[src/rtl/mem_queue.sv]
// In-order memory stage: buffers load/store ops from execute and issues
// them one at a time to the data-memory port, returning load results.
module mem_queue #(
  parameter int ROBWIDTH = 6,
  parameter int DEPTH = 4,
  parameter int PTRW = 2
) (
  input  logic                CLK,
  input  logic                RESET,
  input  logic                Valid_Instruction_IN,
  input  logic                Mem_Instruction_IN,
  input  logic                MemRead1_IN,
  input  logic                MemWrite1_IN,
  input  logic [31:0]         address_IN,
  input  logic [31:0]         Dest_Value1_IN,
  input  logic [5:0]          writeRegister1_IN,
  input  logic [ROBWIDTH-1:0] ROBPointer_IN,
  input  logic                FLUSH_IN,
  output logic                Full_OUT,
  output logic                dmem_req_OUT,
  output logic                dmem_we_OUT,
  output logic [31:0]         dmem_addr_OUT,
  output logic [31:0]         dmem_wdata_OUT,
  input  logic                dmem_ack_IN,
  input  logic [31:0]         dmem_rdata_IN,
  output logic [31:0]         LS_fwd_data_COM,
  output logic [5:0]          LS_fwd_reg_COM,
  output logic                LS_fwd_data_COM_flag,
  output logic                LS_done_OUT,
  output logic [ROBWIDTH-1:0] LS_ROBPointer_OUT,
  output logic                LS_exc_OUT
);

  localparam logic [0:0] IDLE = 1'b0;
  localparam logic [0:0] BUSY = 1'b1;
  localparam logic [PTRW:0] CNT_FULL = (PTRW+1)'(DEPTH);

  logic                q_we   [DEPTH];
  logic [31:0]         q_addr [DEPTH];
  logic [31:0]         q_data [DEPTH];
  logic [5:0]          q_reg  [DEPTH];
  logic [ROBWIDTH-1:0] q_rob  [DEPTH];

  logic [PTRW-1:0]     head;
  logic [PTRW-1:0]     tail;
  logic [PTRW:0]       count;
  logic [0:0]          state;
  logic                squash;
  logic [5:0]          cur_reg;
  logic [ROBWIDTH-1:0] cur_rob;

  logic enq;
  logic deq;
  logic nonempty;
  logic head_mis;
  logic issue;
  logic mis_deq;
  logic ack_done;

  assign Full_OUT = (count == CNT_FULL);
  assign nonempty = (count != '0);
  assign head_mis = (q_addr[head][1:0] != 2'b00);

  assign enq = Valid_Instruction_IN & Mem_Instruction_IN
             & (MemRead1_IN | MemWrite1_IN)
             & ~Full_OUT & ~FLUSH_IN;

  assign issue    = (state == IDLE) & nonempty & ~head_mis & ~FLUSH_IN;
  assign mis_deq  = (state == IDLE) & nonempty & head_mis & ~FLUSH_IN;
  assign ack_done = (state == BUSY) & dmem_ack_IN;
  // the in-flight op stays at head until its ack; a squashed one was
  // already cleared from the queue by the flush
  assign deq = (ack_done & ~squash & ~FLUSH_IN) | mis_deq;

  always_ff @(posedge CLK) begin
    if (enq) begin
      q_we[tail]   <= MemWrite1_IN;
      q_addr[tail] <= address_IN;
      q_data[tail] <= Dest_Value1_IN;
      q_reg[tail]  <= writeRegister1_IN;
      q_rob[tail]  <= ROBPointer_IN;
    end
  end

  always_ff @(posedge CLK or negedge RESET) begin
    if (!RESET) begin
      head                 <= '0;
      tail                 <= '0;
      count                <= '0;
      state                <= IDLE;
      squash               <= 1'b0;
      cur_reg              <= '0;
      cur_rob              <= '0;
      dmem_req_OUT         <= 1'b0;
      dmem_we_OUT          <= 1'b0;
      dmem_addr_OUT        <= '0;
      dmem_wdata_OUT       <= '0;
      LS_fwd_data_COM      <= '0;
      LS_fwd_reg_COM       <= '0;
      LS_fwd_data_COM_flag <= 1'b0;
      LS_done_OUT          <= 1'b0;
      LS_ROBPointer_OUT    <= '0;
      LS_exc_OUT           <= 1'b0;
    end else begin
      LS_done_OUT          <= 1'b0;
      LS_exc_OUT           <= 1'b0;
      LS_fwd_data_COM_flag <= 1'b0;

      if (FLUSH_IN) begin
        head  <= tail;
        count <= '0;
      end else begin
        head  <= head + PTRW'(deq);
        tail  <= tail + PTRW'(enq);
        count <= count + (PTRW+1)'(enq) - (PTRW+1)'(deq);
      end

      case (state)
        IDLE: begin
          if (issue) begin
            dmem_req_OUT   <= 1'b1;
            dmem_we_OUT    <= q_we[head];
            dmem_addr_OUT  <= q_addr[head];
            dmem_wdata_OUT <= q_data[head];
            cur_reg        <= q_reg[head];
            cur_rob        <= q_rob[head];
            state          <= BUSY;
          end else if (mis_deq) begin
            LS_done_OUT       <= 1'b1;
            LS_exc_OUT        <= 1'b1;
            LS_ROBPointer_OUT <= q_rob[head];
          end
        end
        BUSY: begin
          if (ack_done) begin
            dmem_req_OUT <= 1'b0;
            squash       <= 1'b0;
            state        <= IDLE;
            if (!squash && !FLUSH_IN) begin
              LS_done_OUT       <= 1'b1;
              LS_ROBPointer_OUT <= cur_rob;
              if (!dmem_we_OUT) begin
                LS_fwd_data_COM      <= dmem_rdata_IN;
                LS_fwd_reg_COM       <= cur_reg;
                LS_fwd_data_COM_flag <= (cur_reg != 6'd0);
              end
            end
          end else if (FLUSH_IN) begin
            squash <= 1'b1;
          end
        end
        default: state <= IDLE;
      endcase
    end
  end

endmodule

[config.mk]
export PLATFORM = ihp-sg13g2
export DESIGN_NAME = mem_queue
export DESIGN_NICKNAME = d
export VERILOG_FILES = /design/src/rtl/mem_queue.sv
export SDC_FILE = /design/constraint.sdc
export NUM_CORES = 1
export LEC_CHECK = 0
export ABC_AREA = 0
export ABC_CLOCK_PERIOD_IN_PS = 2520
export BUFFER_PORTS_ARGS = -buffer_cell sg13g2_buf_2
export CORE_UTILIZATION = 63
export CTS_BUF_LIST = sg13g2_buf_8
export DETAILED_ROUTE_END_ITERATION = 8
export GPL_TIMING_DRIVEN = 0
export PLACE_DENSITY = 0.89
export SETUP_SLACK_MARGIN = 0.4
export SLEW_MARGIN = 25
export SYNTH_ARGS = -nofsm -noshare
export SYNTH_HDL_FRONTEND = slang
export SYNTH_SLANG_ARGS = --single-unit
[constraint.sdc]
create_clock -name CLK -period 2.52 [get_ports CLK]
set_clock_uncertainty 0.15 [all_clocks]
set_input_delay 0.378 -clock CLK [delete_from_list [all_inputs] [get_ports CLK]]
set_output_delay 0.378 -clock CLK [all_outputs]
set_load 0.02 [all_outputs]
==> metrics.txt, run 1 <==
Reg clk slew, reported paths 0.04 ns; multi-input logic area 11400 µm²; Placement Cell Area 39300 µm²; I/O Buffers 229; post-layout util 76.3%; wirelength, routed 63500 µm; Max Cap Viol 0; Leakage Power 1120 nW; Worst-Margin Slew 0.518 ns; Mapped Cells 1122; Routed wire per std cell 34.9 µm; Yosys warning count 1; sequential-to-total area share from yosys stat 63.0%; PwrDens 598 nW/µm²; first-pass GRT wire length 95900 µm; Tot GR Track Use 11.4%; Synth cell types 32; total power 24.5 mW; final setup fails 0; CTS sink count 442; drt pass-1 iters 4; Placeable Area 53700 µm²; Metal2 GRT Util 28.4%; TritonCTS clock tree built; status completed; fin crit share 80.3%; GR peak layer Metal2; worst-case clock buffer depth 3; fillers 1961; TNS Setup 0 ns; I/O Pins 230; largest net degree at the start of global routing 9; total vias in the final route 11000; Area Growth Syn to Fin 19.2%; Fmax achieved 494 MHz; Startpoint Class input port; share of layout cells above drive strength 1 21.0%; max-slew violation count 0; post-route ant nets 0; n_diodes 0; register area 21700 µm²; crit path kind in -> reg; routed vias/inst 6.05; final hold vios 0; critical path fanouts, max 8; GR Util Metal4 0.191%; CP arrival 2.05 ns; slew margin rel. 79.4%; WHS 0.102 ns; top flop regs q_addr (128), q_data (128); initial core utilization 64.0%; TritonCTS Buffers 65; GR Util Metal3 18.2%; VDD IR max 10.8 mV; Avg Inst Size Synth 30.6 µm²; Starting DRT DRC Count 607; Net count, final 1933; Mapped Area 34400 µm²; Final HPWL DP 48500 µm; vias in the first global route 12100; die height 269 µm; Final GP Congestion 0.538; Setup crit end kind flip-flop; initial antenna violation count 0; Tapcells 0; max-fanout violation count 0; num rows 61; Die W 269 µm; Period minus WS final 2.02 ns; DRC 0; required time of the critical path 2.55 ns; RSZ-0062 raised after global routing no; Hold-fix buffers, CTS 0; worst skew pair latency 0.30 ns; Clock Root Buffer buf_8; H-Tree Depth 3; Min-Delay Path Class in -> reg; fin area 40900 µm²; die area 72100 µm²; FF+latch count, synth 442; total grt overflow 0
stage by stage:
stage	worst slack, ns	std cells
floorplan	0.983	1429
global placement	-0.0718	1658
detailed placement	-0.245	1749
CTS	0.394	1816
global route	0.399	1816
finish	0.497	1816
synthesized netlist by cell type:
cell,count,area share (%)
a221oi_1,4,0.17
buf_4,20,0.85
buf_8,9,0.62
nand2b_1,2,0.053
nand4_1,3,0.095
nand3b_1,2,0.074
nor4_1,1,0.032
a21oi_1,16,0.42
nor2b_1,2,0.053
xor2_1,2,0.085
buf_16,8,1.1
tiehi,1,0.021
buf_2,25,0.66
nand2_1,7,0.15
dfrbpq_1,442,63
and2_1,12,0.32
nor2_1,15,0.32
nor2_2,1,0.032
mux2_1,419,22
or2_1,2,0.053
or4_1,1,0.042
buf_1,16,0.34
xnor2_1,3,0.13
inv_1,7,0.11
o21ai_1,7,0.18
nand3_1,5,0.13
mux4_1,76,8.4
or3_1,3,0.11
nor3_1,5,0.13
a21o_1,3,0.11
nand2_2,1,0.032
inv_2,2,0.042
metal layers:
| metal | vias to the layer above | wire length (µm) |
|---|---|---|
| Metal4 | 2 | 1080 |
| Metal5 | - | 1 |
| Metal3 | 153 | 28200 |
| Metal1 | 5655 | - |
| Metal2 | 5171 | 34200 |
final cells by class:
class / count / area share (%)
buffer: 78 / 2.97
clock buffer: 65 / 3.75
clock inverter: 1 / 0.0443
inverter: 9 / 0.129
multi-input combinational: 592 / 27.9
sequential: 442 / 52.9
tie: 308 / 5.46
timing repair buffer: 321 / 6.83
final timing paths:
check	slack (ns)	end	cells after the start	startpoint
min reg2reg	0.14	dmem_addr_OUT[0]	1	dmem_addr_OUT[0]
max	0.50	q_addr[3][13]	13	FLUSH_IN
max in group asynchronous	1.11	LS_fwd_data_COM[5]	5	RESET
max reg2reg	0.54	q_addr[3][13]	12	count[0]
min in group asynchronous	0.39	cur_rob[5]	2	RESET
min	0.10	state	2	dmem_ack_IN
power breakdown:
group	switching (mW)	total [mW]	internal [mW]
sequential	1.09	14.9	13.8
combinational	2.39	6.06	3.67
clock	1.67	3.57	1.91
critical path, stage by stage:
cell,delay (ns)
buf_2,0.08
nand3b_1,0.13
buf_4,0.11
a221oi_1,0.09
buf_4,0.14
buf_2,0.14
nand3_1,0.12
buf_4,0.14
buf_8,0.09
buf_2,0.16
buf_8,0.12
buf_2,0.16
mux2_1,0.17
placed cells by master, fill, tap and decap left out, types with 3 or more instances in the layout:
cell type,Yosys,routed
dfrbpq_1,442,442
mux2_1,419,419
tiehi,1,308
buf_2,25,270
buf_1,16,88
mux4_1,76,76
buf_8,9,74
buf_4,20,24
a21oi_1,16,16
nor2_1,15,15
and2_1,12,12
buf_16,8,8
o21ai_1,7,7
nand2_1,7,7
inv_1,7,7
nor3_1,5,5
nand3_1,5,5
a221oi_1,4,4
or3_1,3,3
xnor2_1,3,3
nand4_1,3,3
a21o_1,3,3
what timing repair did:
| action | 4_1_cts | 5_1_grt |
|---|---|---|
| gates resized for setup | 16 | 6 |
| cloned | 0 | 0 |
| setup buffers | 1 | 0 |
| endpoints found under the setup margin | 104 | 83 |
logic make-up after synthesis:
family                 Yosys count  share of synthesized area [%]
AO/OA/AOI/OAI                   30                          0.887
XOR/XNOR                         5                          0.211
buffers and inverters           87                           3.67
flip-flops                     442                           63.0
multiplexers                   495                           30.6
other                            1                         0.0211
AND/OR/NAND/NOR                 62                           1.62
Power figures use the tool's default switching activity.
==> run 2: changes to the inputs <==
- ABC_CLOCK_PERIOD_IN_PS: 2520 -> 2050
- CORE_UTILIZATION: 63 -> 59
- PLACE_DENSITY: 0.89 -> 0.84
- clock period: 2.52 -> 2.05 ns (I/O delays scaled with it)
==> run 2 against run 1 <==
  * Setup slack worse by 0.096 ns
  * Register-to-register slack worse by 0.13 ns
  * Total power grew 24%
  * Via count rose by 0.15%
  * Final area increased by 3.8%
  * Non-clock buffer count increased by 49
  * Global-route usage shrank 0.86 points
  * Largest power group unchanged
  * Critical path depth is 2 lower
  * Highest routed layer unchanged
  * Combinational power up 28%
==> metrics.txt, run 2 (same netlist as run 1, synthesis figures left out) <==
status completed; die area 76300 µm²; worst skew pair latency 0.30 ns; DRC 0; Max Cap Viol 0; Tot GR Track Use 10.6%; register area 21700 µm²; required time of the critical path 2.08 ns; largest net degree at the start of global routing 9; CP Depth 11; multi-input logic area 11400 µm²; Die W 276 µm; share of layout cells above drive strength 1 23.2%; Startpoint Class input port; CP dominant cell by count buf_16; Critical Path Max Stage Delay 0.20 ns; final hold vios 0; worst-case clock buffer depth 3; RSZ-0062 raised after global routing yes; most frequent cells in the layout dfrbpq_1, mux2_1, tiehi, buf_2, buf_8; Area Growth Syn to Fin 23.7%; max-fanout violation count 0; total vias in the final route 11000; total grt overflow 0; Hold-fix buffers, CTS 0; setup ws final 0.401 ns; Worst path slowest cell nand3b_1; Routed wire per std cell 33.8 µm; r2r endpoint q_rob[3][0]; Clock Root Buffer buf_8; Final GP Congestion 0.511; R2R setup slack 0.41 ns; commonest non-fill, non-tap cell in the layout dfrbpq_1; CTS sink count 442; Buf/Inv on CP 7; Tapcells 0; routed vias/inst 5.90; top flop regs q_addr (128), q_data (128); FF-to-FF Start count[2]; Starting DRT DRC Count 404; Post-Place Worst Slack -0.625 ns; Min-Delay Path Class in -> reg; PwrDens 714 nW/µm²; Final HPWL DP 48300 µm; num rows 63; r2r worst-path depth 10; VDD IR max 9.64 mV; TNS Setup 0 ns; TritonCTS Buffers 65; post-layout util 74.1%; Net count, final 1982; Worst-Margin Slew 0.298 ns; fin area 42500 µm²; total power 30.4 mW; Period minus WS final 1.65 ns; wirelength, routed 63000 µm; critical path fanouts, max 7; Reg clk slew, reported paths 0.03 ns; die height 276 µm; kind of cell adding the most delay to the critical path buffers and inverters; initial core utilization 59.9%; CP arrival 1.68 ns; Worst Hold Path Cells 2; Worst Setup EP q_rob[3][0]; fin crit share 80.5%; cell chain of the critical path buf_2, nand3b_1, a221oi_1, buf_4, buf_16, nand3_1, buf_8, buf_16, buf_16, buf_1, mux2_1; I/O Buffers 229; I/O Pins 230; max-slew violation count 0; final setup fails 0; Setup crit end kind flip-flop; Placement Cell Area 39300 µm²; H-Tree Depth 3; post-route ant nets 0; vias in the first global route 12100; fillers 2189; Fmax achieved 606 MHz; TritonCTS clock tree built; Leakage Power 1280 nW; drt pass-1 iters 4; Placeable Area 57400 µm²; slew margin rel. 88.1%; n_diodes 0; crit path kind in -> reg; initial antenna violation count 0; crit path from FLUSH_IN; first-pass GRT wire length 93600 µm
==> run 2: final cells by class <==
class / instances / area share (%)
Buffer: 78 / 3.31
Sequential cell: 442 / 51.0
Timing Repair Buffer: 370 / 9.76
Multi-Input combinational cell: 592 / 26.9
Clock buffer: 65 / 3.61
Clock inverter: 1 / 0.0427
Tie cell: 308 / 5.26
Inverter: 9 / 0.149
==> run 2: power breakdown <==
group | switching (mW) | internal (mW)
clock network | 2.04 | 2.34
logic | 2.99 | 4.75
registers | 1.30 | 16.9
total | 6.32 | 24.0
==> run 2: per-stage QoR <==
stage	cells	hold slack (ns)
2_1_floorplan	1429	0.111
3_3_place_gp	1658	0.113
3_5_place_dp	1749	0.115
4_1_cts	1841	0.0191
5_1_grt	1865	0.00920
6_report	1865	0.0450
==> run 2: repair_timing <==
action,CTS,global route
setup buffers,26,24
resized for setup,109,62
endpoints found under the setup margin,362,315
pin swaps,4,2
==> run 2: worst register-to-register path: stages, from the launching register on <==
cell and delay (ns):
dfrbpq_1 0.17, buf_2 0.10, a221oi_1 0.15, buf_4 0.14, buf_16 0.08, nand3_1 0.11
buf_8 0.13, buf_16 0.08, buf_16 0.08, buf_1 0.15, mux2_1 0.17
==> run 2: worst min-delay path by stage <==
stage | endpoint | slack [ns] | startpoint
final | LS_fwd_data_COM[8] | 0.04 | dmem_rdata_IN[8]
after global routing | LS_fwd_data_COM[1] | 0.009 | dmem_rdata_IN[1]
after CTS | LS_fwd_data_COM[8] | 0.02 | dmem_rdata_IN[8]
after detailed placement | dmem_addr_OUT[0] | 0.11 | dmem_addr_OUT[0]
after global placement | dmem_addr_OUT[1] | 0.11 | dmem_addr_OUT[1]
after floorplan | squash | 0.11 | squash
==> run 2: routing by layer <==
metal / vias up / wire length, µm / GRT usage [%]
Metal1: 5765 / - / -
Metal2: 5103 / 33600 / 25.7
Metal3: 128 / 28600 / 17.3
Metal4: 2 / 845 / 0.135
Metal5: - / 3 / 0
==> run 3: changes to the inputs <==
- ABC_AREA: 0 -> 1
- ABC_CLOCK_PERIOD_IN_PS: 2050 -> 1500
- CORE_UTILIZATION: 59 -> 53
- PLACE_DENSITY: 0.84 -> 0.79
- clock period: 2.05 -> 1.5 ns (I/O delays scaled with it)
==> run 3 against run 2 <==
  * The flow now finishes with violations (negative setup slack)
  * Total power up 54%
  * Sequential cell count unchanged
  * Critical path depth up 5
  * Critical path type is now reg -> reg
  * Critical endpoint is now tail[1]
==> metrics.txt, run 3 <==
CTS sink count 442; Most used DFF post-synth dfrbpq_1; max-fanout violation count 0; crit path kind reg -> reg; P_int 33.3 mW; initial antenna violation count 0; NetSw 13.4 mW; final std cells w/o fill 2952; RSZ-0062 raised after global routing yes; Placement Cell Area 41200 µm²; Comb pwr share 32.7%; Die W 293 µm; slew margin rel. 86.3%; hold endpoint q_rob[2][4]; I/O Buffers 228; final setup fails 80; DRC 0; H-Tree Depth 3; wirelength, routed 107000 µm; num rows 67; total vias in the final route 19300; failing checks negative setup slack; post-layout util 76.9%; clock power share 13.4%; synth cell count leaders o21ai_1, dfrbpq_1, nand2_1; Routed wire per std cell 36.1 µm; FF+latch count, synth 442; Avg Inst Size Synth 17.9 µm²; Yosys top cell area share 61.4%; TNS Setup -2.08 ns; Reg clk slew, reported paths 0.04 ns; FF-to-FF Start count[1]; Worst Hold Path Cells 3; vias in the first global route 17600; Yosys warning count 1; Yosys top cell by area dfrbpq_1; TritonCTS Buffers 65; worst-case clock buffer depth 3; total power 46.7 mW; PwrDens 932 nW/µm²; Mapped Cells 1970; Final GP Congestion 0.502; post-route ant nets 0; commonest non-fill, non-tap cell in the layout o21ai_1; Worst-Margin Slew 0.343 ns; largest net degree at the start of global routing 9; top flop regs q_addr (128), q_data (128); Fmax achieved 622 MHz; fin crit share 107%; status complete, but fails checks; Worst path slowest cell dfrbpq_2; Final HPWL DP 65500 µm; sequential-to-total area share from yosys stat 61.4%; Period minus WS final 1.61 ns; Synth cell types 27; TritonCTS clock tree built; Placeable Area 65200 µm²; Leakage Power 1460 nW; setup ws final -0.107 ns; I/O Pins 230; share of layout cells above drive strength 1 21.6%; top cells by area, synth dfrbpq_1, o21ai_1, nand2_1, mux2_1, inv_1; R2R setup slack -0.11 ns; most numerous cell in the Yosys netlist o21ai_1; Tot GR Track Use 13.7%; Post-Place Cells 2662; CP arrival 1.64 ns; Area Growth Syn to Fin 42.1%; n_diodes 0; Tapcells 0; routed vias/inst 6.53; die height 293 µm; Max Cap Viol 0; worst skew pair latency 0.32 ns; most frequent cells in the layout o21ai_1, dfrbpq_1, nand2_1, tiehi, buf_2; Clock Root Buffer buf_8; Starting DRT DRC Count 1797; required time of the critical path 1.54 ns; worst hold start ROBPointer_IN[4]; WHS 0.0269 ns; Post-Place Worst Slack -1.23 ns; total grt overflow 0; Switching Share 28.6%; CP dominant cell by count buf_1; cell chain of the critical path inv_4, nand3_1, nand2_2, nor2b_2, buf_1, buf_1, buf_1, buf_1, buf_1, buf_1, buf_1, buf_2, buf_2, buf_2, buf_2, xnor2_1; r2r worst-path depth 16; r2r endpoint tail[1]; Sequential Power Share 53.9%; critical path fanouts, max 4; Startpoint Class flip-flop; Min-Delay Path Class in -> reg; VDD IR max 26.5 mV; max-slew violation count 0; initial core utilization 54.1%; drt pass-1 iters 5; Critical Path Max Stage Delay 0.21 ns; Mapped Area 35300 µm²; Net count, final 3069; Setup crit end kind flip-flop; die area 85800 µm²; first-pass GRT wire length 136000 µm; fin area 50100 µm²; final hold vios 0
-- run 3: power groups by stage --
stage / Combinational (mW) / Clock (mW) / Sequential [mW]
2_1_floorplan: 6.41 / 0 / 25.2
3_3_place_gp: 10.2 / 0 / 24.8
3_5_place_dp: 11.1 / 0 / 25.0
4_1_cts: 13.0 / 6.06 / 24.8
5_1_grt: 16.3 / 6.57 / 25.4
6_report: 15.3 / 6.24 / 25.2
-- run 3: worst max path at each step --
stage,endpoint,slack [ns],startpoint,depth (start not counted)
floorplan,q_addr[1][10],0.20,FLUSH_IN,11
global placement,dmem_addr_OUT[21],-0.91,RESET,1
detailed placement,q_addr[0][0],-1.23,MemWrite1_IN,13
CTS,LS_fwd_data_COM[10],0.03,RESET,6
global route,q_reg[1][0],-0.18,count[1],12
finish,tail[1],-0.11,count[1],16
-- run 3: critical path: cells and delay by family, from the launching register on --
family / cells / cell delay [ns]
flops: 1 / 0.21
xor+xnor: 1 / 0.08
buf+inv: 12 / 0.79
simple gates: 3 / 0.24
-- run 3: what timing repair did --
action / CTS / global route
pin swaps: 30 / 40
setup endpoints to repair: 487 / 496
gates resized for setup: 337 / 211
hold buffers: 91 / 0
endpoints found under the hold margin: 225 / 0
setup buffers: 72 / 61
-- run 3: logic make-up (layout without fill, tap and decap cells) --
group	Yosys count	count (layout)	synth area share [%]
multiplexers	94	94	4.84
other	1	308	0.0206
flip-flops	442	442	61.4
AO/OA/AOI/OAI	644	644	16.6
XOR/XNOR	4	4	0.165
buffers and inverters	315	990	7.04
AND/OR/NAND/NOR	470	470	9.90
-- run 3: layout make-up --
cell class                 instances  area [µm²]
inverter                         177        1020
buffer                           138        3090
clock buffer                      65        1530
tie                              308        2240
fill                            2298       15000
sequential                       442       21700
multi-input combinational       1212       11200
clock inverter                     1        18.1
timing repair buffer             609        9360
-- run 3: layer usage --
layer	global-route usage [%]	wire length (µm)	vias to the layer above
Metal5	0	225	-
Metal4	1.46	14100	39
Metal3	20.5	41400	1590
Metal2	34.5	50800	9083
Metal1	-	-	8558
